$ cat config.mk
export PLATFORM = asap7
export DESIGN_NAME = decoder_3to8
export DESIGN_NICKNAME = d
export VERILOG_FILES = /design/src/rtl/decoder_3to8.sv
export SDC_FILE = /design/constraint.sdc
export NUM_CORES = 1
export LEC_CHECK = 0
export ABC_CLOCK_PERIOD_IN_PS = 250
export BUFFER_PORTS_ARGS = -buffer_cell BUFx2_ASAP7_75t_R
export CAP_MARGIN = 20
export CORE_AREA = 0.5 0.5 4.6 4.8
export CORNER = TC
export DETAILED_ROUTE_END_ITERATION = 10
export DIE_AREA = 0 0 5.1 5.3
export HOLD_SLACK_MARGIN = 5.0
export SYNTH_ARGS = -nofsm -noshare
export SYNTH_HDL_FRONTEND = slang
export SYNTH_SLANG_ARGS = --single-unit
$ cat constraint.sdc
# times in ps, capacitances in fF
create_clock -name clk -period 250 [get_ports clk]
set_clock_uncertainty 15 [all_clocks]
set_input_delay 0 -clock clk [delete_from_list [all_inputs] [get_ports clk]]
set_output_delay 0 -clock clk [all_outputs]
set_load 5 [all_outputs]
$ cat src/rtl/decoder_3to8.sv
`default_nettype none
// ============================================================================
// Module   : decoder_3to8
// Purpose  : Registered 3-to-8 one-hot decoder with enable and selectable
//            output polarity. Define DECODER38_COMB_BYPASS_EN for a purely
//            combinational, zero-latency build.
// Revision : 1.0 - initial release
// ============================================================================
module decoder_3to8 #(
    parameter bit OUT_ACTIVE_LOW = 1'b0
) (
    input  logic clk,
    input  logic rst,
    input  logic en,
    input  logic a,
    input  logic b,
    input  logic c,
    output logic y0,
    output logic y1,
    output logic y2,
    output logic y3,
    output logic y4,
    output logic y5,
    output logic y6,
    output logic y7
);

    logic [2:0] w_sel;
    logic [7:0] w_hot;
    logic [7:0] w_act;
    logic [7:0] w_y;

    assign w_sel = {a, b, c};

    always_comb begin
        w_hot = '0;
        if (en) begin
            w_hot[w_sel] = 1'b1;
        end
    end

`ifdef DECODER38_COMB_BYPASS_EN
    // Port kept only so both builds share one interface.
    logic w_unused_clk;
    assign w_unused_clk = clk;

    assign w_act = rst ? '0 : w_hot;
`else
    logic [7:0] r_hot;

    always_ff @(posedge clk) begin
        if (rst) begin
            r_hot <= '0;
        end else begin
            r_hot <= w_hot;
        end
    end

    assign w_act = r_hot;
`endif

    generate
        if (OUT_ACTIVE_LOW) begin : g_active_low
            assign w_y = ~w_act;
        end else begin : g_active_high
            assign w_y = w_act;
        end
    endgenerate

    assign {y7, y6, y5, y4, y3, y2, y1, y0} = w_y;

endmodule
`default_nettype wire

==> metrics.csv, run 1 <==
metric,value,unit
slew_headroom,0.915,
slowest_delay,49,ps
fin_nets,67,
hpwl,45.8,um
grt_pass1_wl,117,um
tightest_slew,27.2,ps
cts_buffer_depth,2,
grt-ovfl-total,0,
dp_cells,72,
first_pass_iters,2,
initial_core_util,0.240,
hold_path.class,in2reg,
wl_per_cell,0.730,um
grt.total_usage,0.0391,
cellPowerDensity,10400,mW/mm2
port_buffers,13,
cp.arrival,123,ps
synth_fa_ha_area_frac,0,
largest_registers,r_hot: 8 flops,
largest_reg_flops,8,
clock-sinks,8,
final_cells,89,
fin_crit,138,ps
via_per_inst,3.89,
vias,346,
fp.dieH,5.30,um
drt_iter0_drc,6,
largest-register,r_hot,
crit_type,reg2out,
drv_slew,0,
cts-root-buf,BUFx2,
status,completed,
syn-num-nets,35,
synth_area,3.94,um2
drive_above_1_share,0.576,
min_period_over_period,0.553,
synth-compound-area-share,0,
die_x,5.10,um
ys_seq_area_frac,0.593,
synth_comb_area_leader,simple AND/OR/NAND/NOR gates,
cts_tree,done,
routed_wl,65,um
worst_path_max_delay_cell,DFFHQNx1,
p_leak,5.79,nW
finalHoldViolCount,0,
max_freq,7240,MHz
drc_errors,0,
num_rows,15,
post_cts_resized,0,
worstSetupEndpointType,primary output,
areaGrowthSynthToFinish,77.8,%
coreArea,16.4,um2
grt_start_max_net_pins,9,
finalSetupTns,0,ps
synth_warnings,1,
cap_viol_max_count,0,
avgSynthCellArea,0.136,um2
rsz0062_at_grt,no,
htreeDepth,1,
final_common_cell,BUFx2,
path_cells,INVx1 -> BUFx2,
synth-simple-area-share,0.259,
io_pins,14,
diodes,0,
path_max_fanout,1,
start_kind,flip-flop,
cts_buffers,3,
p_total,0.0730,mW
grt_pass1_vias,344,
peakVddDrop,0.00211,V
clkTransAtPathRegs,14,ps
synthDistinctLibCells,6,
final_cell_mix,"30 x BUFx2, 10 x INVx1, 8 x DFFHQNx1, 6 x AND5x1",
antenna_left,0,
synth_xor_xnor_area_share,0,
syn_inst,29,
setup_violations,0,
gp_congestion,0.472,
synth_seq_cells,8,
crit_required,235,ps
dieArea,27.0,um2
[cells in the mapped netlist]
master / count / share of area
INVx1: 10 / 0.11
DFFHQNx1: 8 / 0.59
AND5x1: 6 / 0.18
AND4x2: 2 / 0.059
INVx3: 2 / 0.037
NOR2x1: 1 / 0.022
[metrics by stage]
step	util	setup slack [ps]	hold WS, ps	cell area (um2)
after floorplan	-	163	-11.8	3.94
after global placement	0.351	140	14.2	5.76
after detailed placement	0.351	139	14.4	5.76
after CTS	0.427	111	6.22	7.00
after global routing	0.427	105	6.97	7.00
final	0.427	112	7.25	7.00
[path summary, 6_finish.rpt]
| path | start | endpoint | slack [ps] | cells after the start |
|---|---|---|---|---|
| hold / removal | en | r_hot[1]$_SDFF_PP0_ | 7 | 4 |
| setup / recovery | r_hot[7]$_SDFF_PP0_ | y7 | 112 | 2 |
[critical path, delay by kind of cell (launching register included)]
family	cells	cell delay, ps
buffers and inverters	2	37
flip-flops	1	49
[cells by family (layout without fill, tap and decap cells)]
kind of cell,Yosys count,count (layout)
buffers and inverters,12,42
and+or+nand+nor,9,9
DFF,8,8
[area by class of cell]
type	instances	area [um2]
Inverter	12	0.583
Timing Repair Buffer	27	1.97
Tap cell	30	0.875
Fill cell	95	9.40
Sequential cell	8	2.33
Clock buffer	3	0.219
Multi-Input combinational cell	9	1.02
[repair_timing]
action	4_1_cts	5_1_grt
hold buffers	14	0
setup buffers	0	0
endpoints found under the setup margin	0	0
endpoints found under the hold margin	8	0
[report_power, final]
group / switching (mW) / internal (mW) / total [mW]
Clock: 0.0117 / 0.0122 / 0.0239
Sequential: 0.000161 / 0.0389 / 0.0391
Combinational: 0.00522 / 0.00475 / 0.00997
Total: 0.0171 / 0.0559 / 0.0730
[per-layer routing]
metal  vias to the layer above  global-route usage  wire length [um]
M4                           7              0.0124                 6
M7                           -                   0                 0
M5                           0              0.0532                 8
M3                          22              0.0612                30
M6                           0                   0                 0
M2                         160              0.0703                20
M1                         157                   -                 -
(Power assumes the default switching activity.)
==> run 2: changes to the inputs <==
--- a/config.mk
+++ b/config.mk
@@ -5,7 +5,7 @@
 export SDC_FILE = /design/constraint.sdc
 export NUM_CORES = 1
 export LEC_CHECK = 0
-export ABC_CLOCK_PERIOD_IN_PS = 250
+export ABC_CLOCK_PERIOD_IN_PS = 120
 export BUFFER_PORTS_ARGS = -buffer_cell BUFx2_ASAP7_75t_R
 export CAP_MARGIN = 20
 export CORE_AREA = 0.5 0.5 4.6 4.8
==> constraint.sdc (replaced) <==
# times in ps, capacitances in fF
create_clock -name clk -period 120 [get_ports clk]
set_clock_uncertainty 15 [all_clocks]
set_input_delay 0 -clock clk [delete_from_list [all_inputs] [get_ports clk]]
set_output_delay 0 -clock clk [all_outputs]
set_load 5 [all_outputs]
==> run 2 against run 1 <==
  * The run now ends with negative setup slack unresolved
  * Critical endpoint is now y0
  * Via count is the same
  * Worst hold slack worse by 0.79 ps
  * Core utilization rose by 0.71 points
  * Power increased by 110%
  * First-iteration DRC count down 100%
  * Clock power rose by 110%
  * Sequential cell count unchanged
  * Sequential share of layout area decreased by 0.55 points
  * Count of clock-buffer cells in the layout is the same
  * Sequential power grew 110%
  * Combinational power rose by 110%
  * Non-clock buffer count unchanged
  * Critical path type unchanged
==> metrics.csv, run 2 (synthesized netlist as in run 1, its figures left out) <==
metric,value,unit,change
status,finished with violations,,was completed
violations,negative setup slack,,
wl_per_cell,0.697,um,was 0.730 um
largest_reg_flops,8,,unchanged
finalHoldViolCount,0,,unchanged
num_rows,15,,unchanged
io_pins,14,,unchanged
antenna_left,0,,unchanged
tightest_slew,23.5,ps,was 27.2 ps
cts_buffers,3,,unchanged
hold_path.class,in2reg,,unchanged
grt_pass1_wl,106,um,was 117 um
rsz0062_at_grt,yes,,was no
cap_viol_max_count,0,,unchanged
cellPowerDensity,21500,mW/mm2,was 10400 mW/mm2
fin_nets,67,,unchanged
fp.dieH,5.30,um,unchanged
final_cell_mix,"22 x BUFx2, 10 x INVx1, 8 x BUFx3, 8 x DFFHQNx1, 6 x AND5x1",,"was 30 x BUFx2, 10 x INVx1, 8 x DFFHQNx1, 6 x AND5x1"
start_kind,flip-flop,,unchanged
finalSetupTns,-113,ps,was 0 ps
grt-ovfl-total,0,,unchanged
coreArea,16.4,um2,unchanged
peakVddDrop,0.00471,V,was 0.00211 V
seq_power_share,0.532,,was 0.536
slew_headroom,0.927,,was 0.915
drt_iter0_drc,0,,was 6
htreeDepth,1,,unchanged
gp_congestion,0.472,,unchanged
die_x,5.10,um,unchanged
postCtsSetupBuffers,0,,unchanged
via_per_inst,3.89,,unchanged
largest_registers,r_hot: 8 flops,,unchanged
cts-root-buf,BUFx2,,unchanged
worst_hold_slack,6.46,ps,was 7.25 ps
seq_area,2.33,um2,unchanged
fin_crit,135,ps,
drive_above_1_share,0.576,,unchanged
multiInputGateArea,1.02,um2,unchanged
port_buffers,13,,unchanged
place_ws,10.1,ps,was 139 ps
max_freq,7420,MHz,
drv_slew,0,,unchanged
setup_slack,-14.9,ps,was 112 ps
cts_buffer_depth,2,,unchanged
grt_pass1_vias,329,,was 344
fillers,92,,was 95
p_int,0.117,mW,was 0.0559 mW
routed_wl,62,um,was 65 um
vias,346,,unchanged
path_max_fanout,1,,unchanged
swShare,0.235,,was 0.234
dieArea,27.0,um2,unchanged
cts_tree,done,,unchanged
cp.arrival,120,ps,was 123 ps
clkTransAtPathRegs,15,ps,was 14 ps
first_pass_iters,1,,was 2
drc_errors,0,,unchanged
combPwrFrac,0.139,,was 0.137
grt.total_usage,0.0361,,was 0.0391
crit_required,105,ps,was 235 ps
setup_violations,8,,was 0
final_common_cell,BUFx2,,unchanged
crit_type,reg2out,,unchanged
diodes,0,,unchanged
largest-register,r_hot,,unchanged
clock-sinks,8,,unchanged
p_leak,6.30,nW,was 5.79 nW
grt_start_max_net_pins,9,,unchanged
min_period_over_period,1.12,,
min_path_cells,4,,unchanged
initial_core_util,0.240,,unchanged
hpwl,44.6,um,was 45.8 um
switchingPower,0.0359,mW,was 0.0171 mW
areaGrowthSynthToFinish,80.7,%,was 77.8%
clockPowerShare,0.329,,was 0.328
worstSetupEndpointType,primary output,,unchanged
## run 2: metrics by stage
step / area (um2) / util / std cells / power, mW
3_5_place_dp: 5.76 / 0.351 / 72 / 0.0983
2_1_floorplan: 3.94 / - / 29 / 0.0906
4_1_cts: 7.12 / 0.434 / 89 / 0.154
6_report: 7.12 / 0.434 / 89 / 0.153
5_1_grt: 7.12 / 0.434 / 89 / 0.157
3_3_place_gp: 5.76 / 0.351 / 72 / 0.0983
## run 2: final timing paths
kind	from	to
hold / removal	en	r_hot[1]$_SDFF_PP0_
setup / recovery	r_hot[0]$_SDFF_PP0_	y0
## run 2: area by class of cell
type,count,area share
Sequential cell,8,0.328
Timing Repair Buffer,27,0.293
Multi-Input combinational cell,9,0.143
Tap cell,30,0.123
Inverter,12,0.0820
Clock buffer,3,0.0307
## run 2: worst max-delay path, cell delays in order (launching register included)
cell,delay [ps]
DFFHQNx1,49
INVx1,11
BUFx3,23
## run 2: power by group through the flow
| stage | clock, mW | combinational (mW) | sequential [mW] |
|---|---|---|---|
| after floorplan | 0 | 0.00682 | 0.0837 |
| after global placement | 0 | 0.0146 | 0.0838 |
| after detailed placement | 0 | 0.0145 | 0.0838 |
| after CTS | 0.0510 | 0.0212 | 0.0814 |
| after global routing | 0.0537 | 0.0222 | 0.0813 |
| final | 0.0503 | 0.0212 | 0.0814 |
## run 2: per-layer routing
layer  wire length, um  GRT usage  vias to the layer above
M7                   0          0                        -
M6                   0          0                        0
M5                   6     0.0549                        0
M4                   5    0.00531                        7
M3                  27     0.0563                       18
M2                  22     0.0651                      164
M1                   -          -                      157
## run 2: what timing repair did
action,in CTS,in global routing
endpoints found under the hold margin,8,0
setup endpoints to repair,8,8
resized for setup,8,0
hold buffers,14,0
==> run 3: changes to the inputs <==
--- a/config.mk
+++ b/config.mk
@@ -5,7 +5,7 @@
 export SDC_FILE = /design/constraint.sdc
 export NUM_CORES = 1
 export LEC_CHECK = 0
-export ABC_CLOCK_PERIOD_IN_PS = 120
+export ABC_CLOCK_PERIOD_IN_PS = 110
 export BUFFER_PORTS_ARGS = -buffer_cell BUFx2_ASAP7_75t_R
 export CAP_MARGIN = 20
 export CORE_AREA = 0.5 0.5 4.6 4.8
@@ -13,6 +13,7 @@
 export DETAILED_ROUTE_END_ITERATION = 10
 export DIE_AREA = 0 0 5.1 5.3
 export HOLD_SLACK_MARGIN = 5.0
+export PLACE_DENSITY = 0.59
 export SYNTH_ARGS = -nofsm -noshare
 export SYNTH_HDL_FRONTEND = slang
 export SYNTH_SLANG_ARGS = --single-unit
==> constraint.sdc (replaced) <==
# times in ps, capacitances in fF
create_clock -name clk -period 110 [get_ports clk]
set_clock_uncertainty 15 [all_clocks]
set_input_delay 0 -clock clk [delete_from_list [all_inputs] [get_ports clk]]
set_output_delay 0 -clock clk [all_outputs]
set_load 5 [all_outputs]
==> run 3 against run 2 <==
  * The flow still finishes with violations (negative setup slack)
  * Count of clock-buffer cells in the layout stayed put
  * Via count increased by 0.58%
  * Sequential cell count unchanged
  * Critical path depth unchanged
  * Global-route usage about the same
  * Clock power is 9.1% higher
  * Design area fell by 1.0%
  * Worst setup slack worse by 9.7 ps
  * Core utilization shrank 0.44 points
  * Final cell count decreased by 1.1%
  * Worst hold slack better by 4.0 ps
  * Die area stayed put
  * Critical endpoint is now y1
==> metrics.csv, run 3 (synthesized netlist as in run 1, its figures left out) <==
metric,value,unit,change
status,finished with violations,,unchanged
violations,negative setup slack,,unchanged
coreArea,16.4,um2,unchanged
fin_crit,135,ps,
cellPowerDensity,23800,mW/mm2,was 21500 mW/mm2
fin_util,0.429,,was 0.434
fin_nets,66,,was 67
setup_slack,-24.5,ps,was -14.9 ps
tightest_slew,24.3,ps,was 23.5 ps
final_common_cell,BUFx2,,unchanged
grt_pass1_vias,325,,was 329
largest-register,r_hot,,unchanged
path_max_fanout,1,,unchanged
finalHoldViolCount,0,,unchanged
p_leak,6.06,nW,was 6.30 nW
grt_pass1_wl,111,um,was 106 um
m4_length,8,um,was 5 um
routed_wl,65,um,was 62 um
postCtsSetupBuffers,0,,unchanged
cts_buffers,3,,unchanged
drive_above_1_share,0.569,,was 0.576
startpoint,r_hot[1]$_SDFF_PP0_,,was r_hot[0]$_SDFF_PP0_
cts-root-buf,BUFx2,,unchanged
critical_path_depth,2,,unchanged
peakVddDrop,0.00544,V,was 0.00471 V
diodes,0,,unchanged
rsz0062_at_grt,yes,,unchanged
setup_violations,9,,was 8
endpoint,y1,,was y0
cts_tree,done,,unchanged
drt_iter0_drc,3,,was 0
path_cells,INVx1 -> BUFx3,,unchanged
m3_wirelength,28,um,was 27 um
worstSetupEndpointType,primary output,,unchanged
port_buffers,13,,unchanged
crit_required,95,ps,was 105 ps
slew_headroom,0.924,,was 0.927
place_ws,-0.392,ps,was 10.1 ps
initial_core_util,0.240,,unchanged
die_x,5.10,um,unchanged
wl_per_cell,0.739,um,was 0.697 um
start_kind,flip-flop,,unchanged
worst_path_max_delay_cell,DFFHQNx1,,unchanged
clkTransAtPathRegs,15,ps,about the same
dieArea,27.0,um2,unchanged
drv_slew,0,,unchanged
via_per_inst,3.95,,was 3.89
antenna_left,0,,unchanged
first_pass_iters,2,,was 1
drc_errors,0,,unchanged
min_period_over_period,1.22,,
crit_buf_inv,2,,unchanged
critical_path.top_delay_family,flip-flops,,unchanged
gp_congestion,0.472,,unchanged
clock-sinks,8,,unchanged
crit_type,reg2out,,unchanged
fillers,92,,unchanged
fp.dieH,5.30,um,unchanged
htreeDepth,1,,unchanged
cp.arrival,120,ps,about the same
wl_m2,23,um,was 22 um
final_cell_mix,"21 x BUFx2, 10 x INVx1, 8 x BUFx3, 8 x DFFHQNx1, 6 x AND5x1",,"was 22 x BUFx2, 10 x INVx1, 8 x BUFx3, 8 x DFFHQNx1, 6 x AND5x1"
vias,348,,was 346
grt-ovfl-total,0,,unchanged
cts_buffer_depth,2,,unchanged
num_rows,15,,unchanged
areaGrowthSynthToFinish,78.9,%,was 80.7%
io_pins,14,,unchanged
max_freq,7430,MHz,
slowest_delay,48,ps,was 49 ps
grt_start_max_net_pins,8,,was 9
cap_viol_max_count,0,,unchanged
largest_reg_flops,8,,unchanged
grt.total_usage,0.0361,,about the same
largest_registers,r_hot: 8 flops,,unchanged
hold_path.class,in2reg,,unchanged
-- run 3: tightest hold or removal path: cells and delay by family --
family / cells / cell delay, ps
AND/OR/NAND/NOR: 1 / 22
buffers and inverters: 3 / 54
-- run 3: where the power goes --
part	switching, mW	total, mW	internal, mW
clock	0.0271	0.0549	0.0278
sequential	0.000364	0.0888	0.0884
combinational	0.0120	0.0239	0.0118
-- run 3: layout make-up --
| class | count | area (um2) | share of cell area |
|---|---|---|---|
| Clock buffer | 3 | 0.219 | 0.0311 |
| Inverter | 12 | 0.583 | 0.0828 |
| Multi-Input combinational cell | 9 | 1.02 | 0.145 |
| Sequential cell | 8 | 2.33 | 0.331 |
| Tap cell | 30 | 0.875 | 0.124 |
| Timing Repair Buffer | 26 | 2.01 | 0.286 |
-- run 3: per-layer routing --
layer  vias up  part of all wire  track usage
M7           -                 0            0
M6           0                 0            0
M5           0             0.046       0.0433
M4           4              0.12       0.0124
M3          26              0.43       0.0526
M2         163              0.35       0.0750
M1         155                 -            -
-- run 3: through the flow --
stage / hold WS, ps / std cells / TNS, ps / total power [mW] / area [um2]
2_1_floorplan: -11.8 / 29 / 0 / 0.0988 / 3.94
3_5_place_dp: 15.3 / 72 / -0.518 / 0.107 / 5.76
6_report: 10.5 / 88 / -198 / 0.168 / 7.04
4_1_cts: 9.50 / 88 / -199 / 0.167 / 7.04
3_3_place_gp: 15.9 / 72 / -1.42 / 0.107 / 5.76
5_1_grt: 10.6 / 88 / -241 / 0.173 / 7.04
-- run 3: repair_timing --
| item | in CTS | in global routing |
|---|---|---|
| hold endpoints to repair | 8 | 7 |
| setup endpoints to repair | 8 | 9 |
| resized for setup | 8 | 0 |
| pin swaps | 0 | 1 |
| hold buffers | 13 | 2 |
-- run 3: worst min path at each step --
stage / from / to / slack, ps / cells past startpoint
floorplan: c / r_hot[1]$_SDFF_PP0_ / -12 / 1
global placement: c / r_hot[1]$_SDFF_PP0_ / 16 / 2
detailed placement: c / r_hot[1]$_SDFF_PP0_ / 15 / 2
CTS: b / r_hot[2]$_SDFF_PP0_ / 10 / 4
global route: b / r_hot[3]$_SDFF_PP0_ / 11 / 4
finish: b / r_hot[3]$_SDFF_PP0_ / 10 / 4
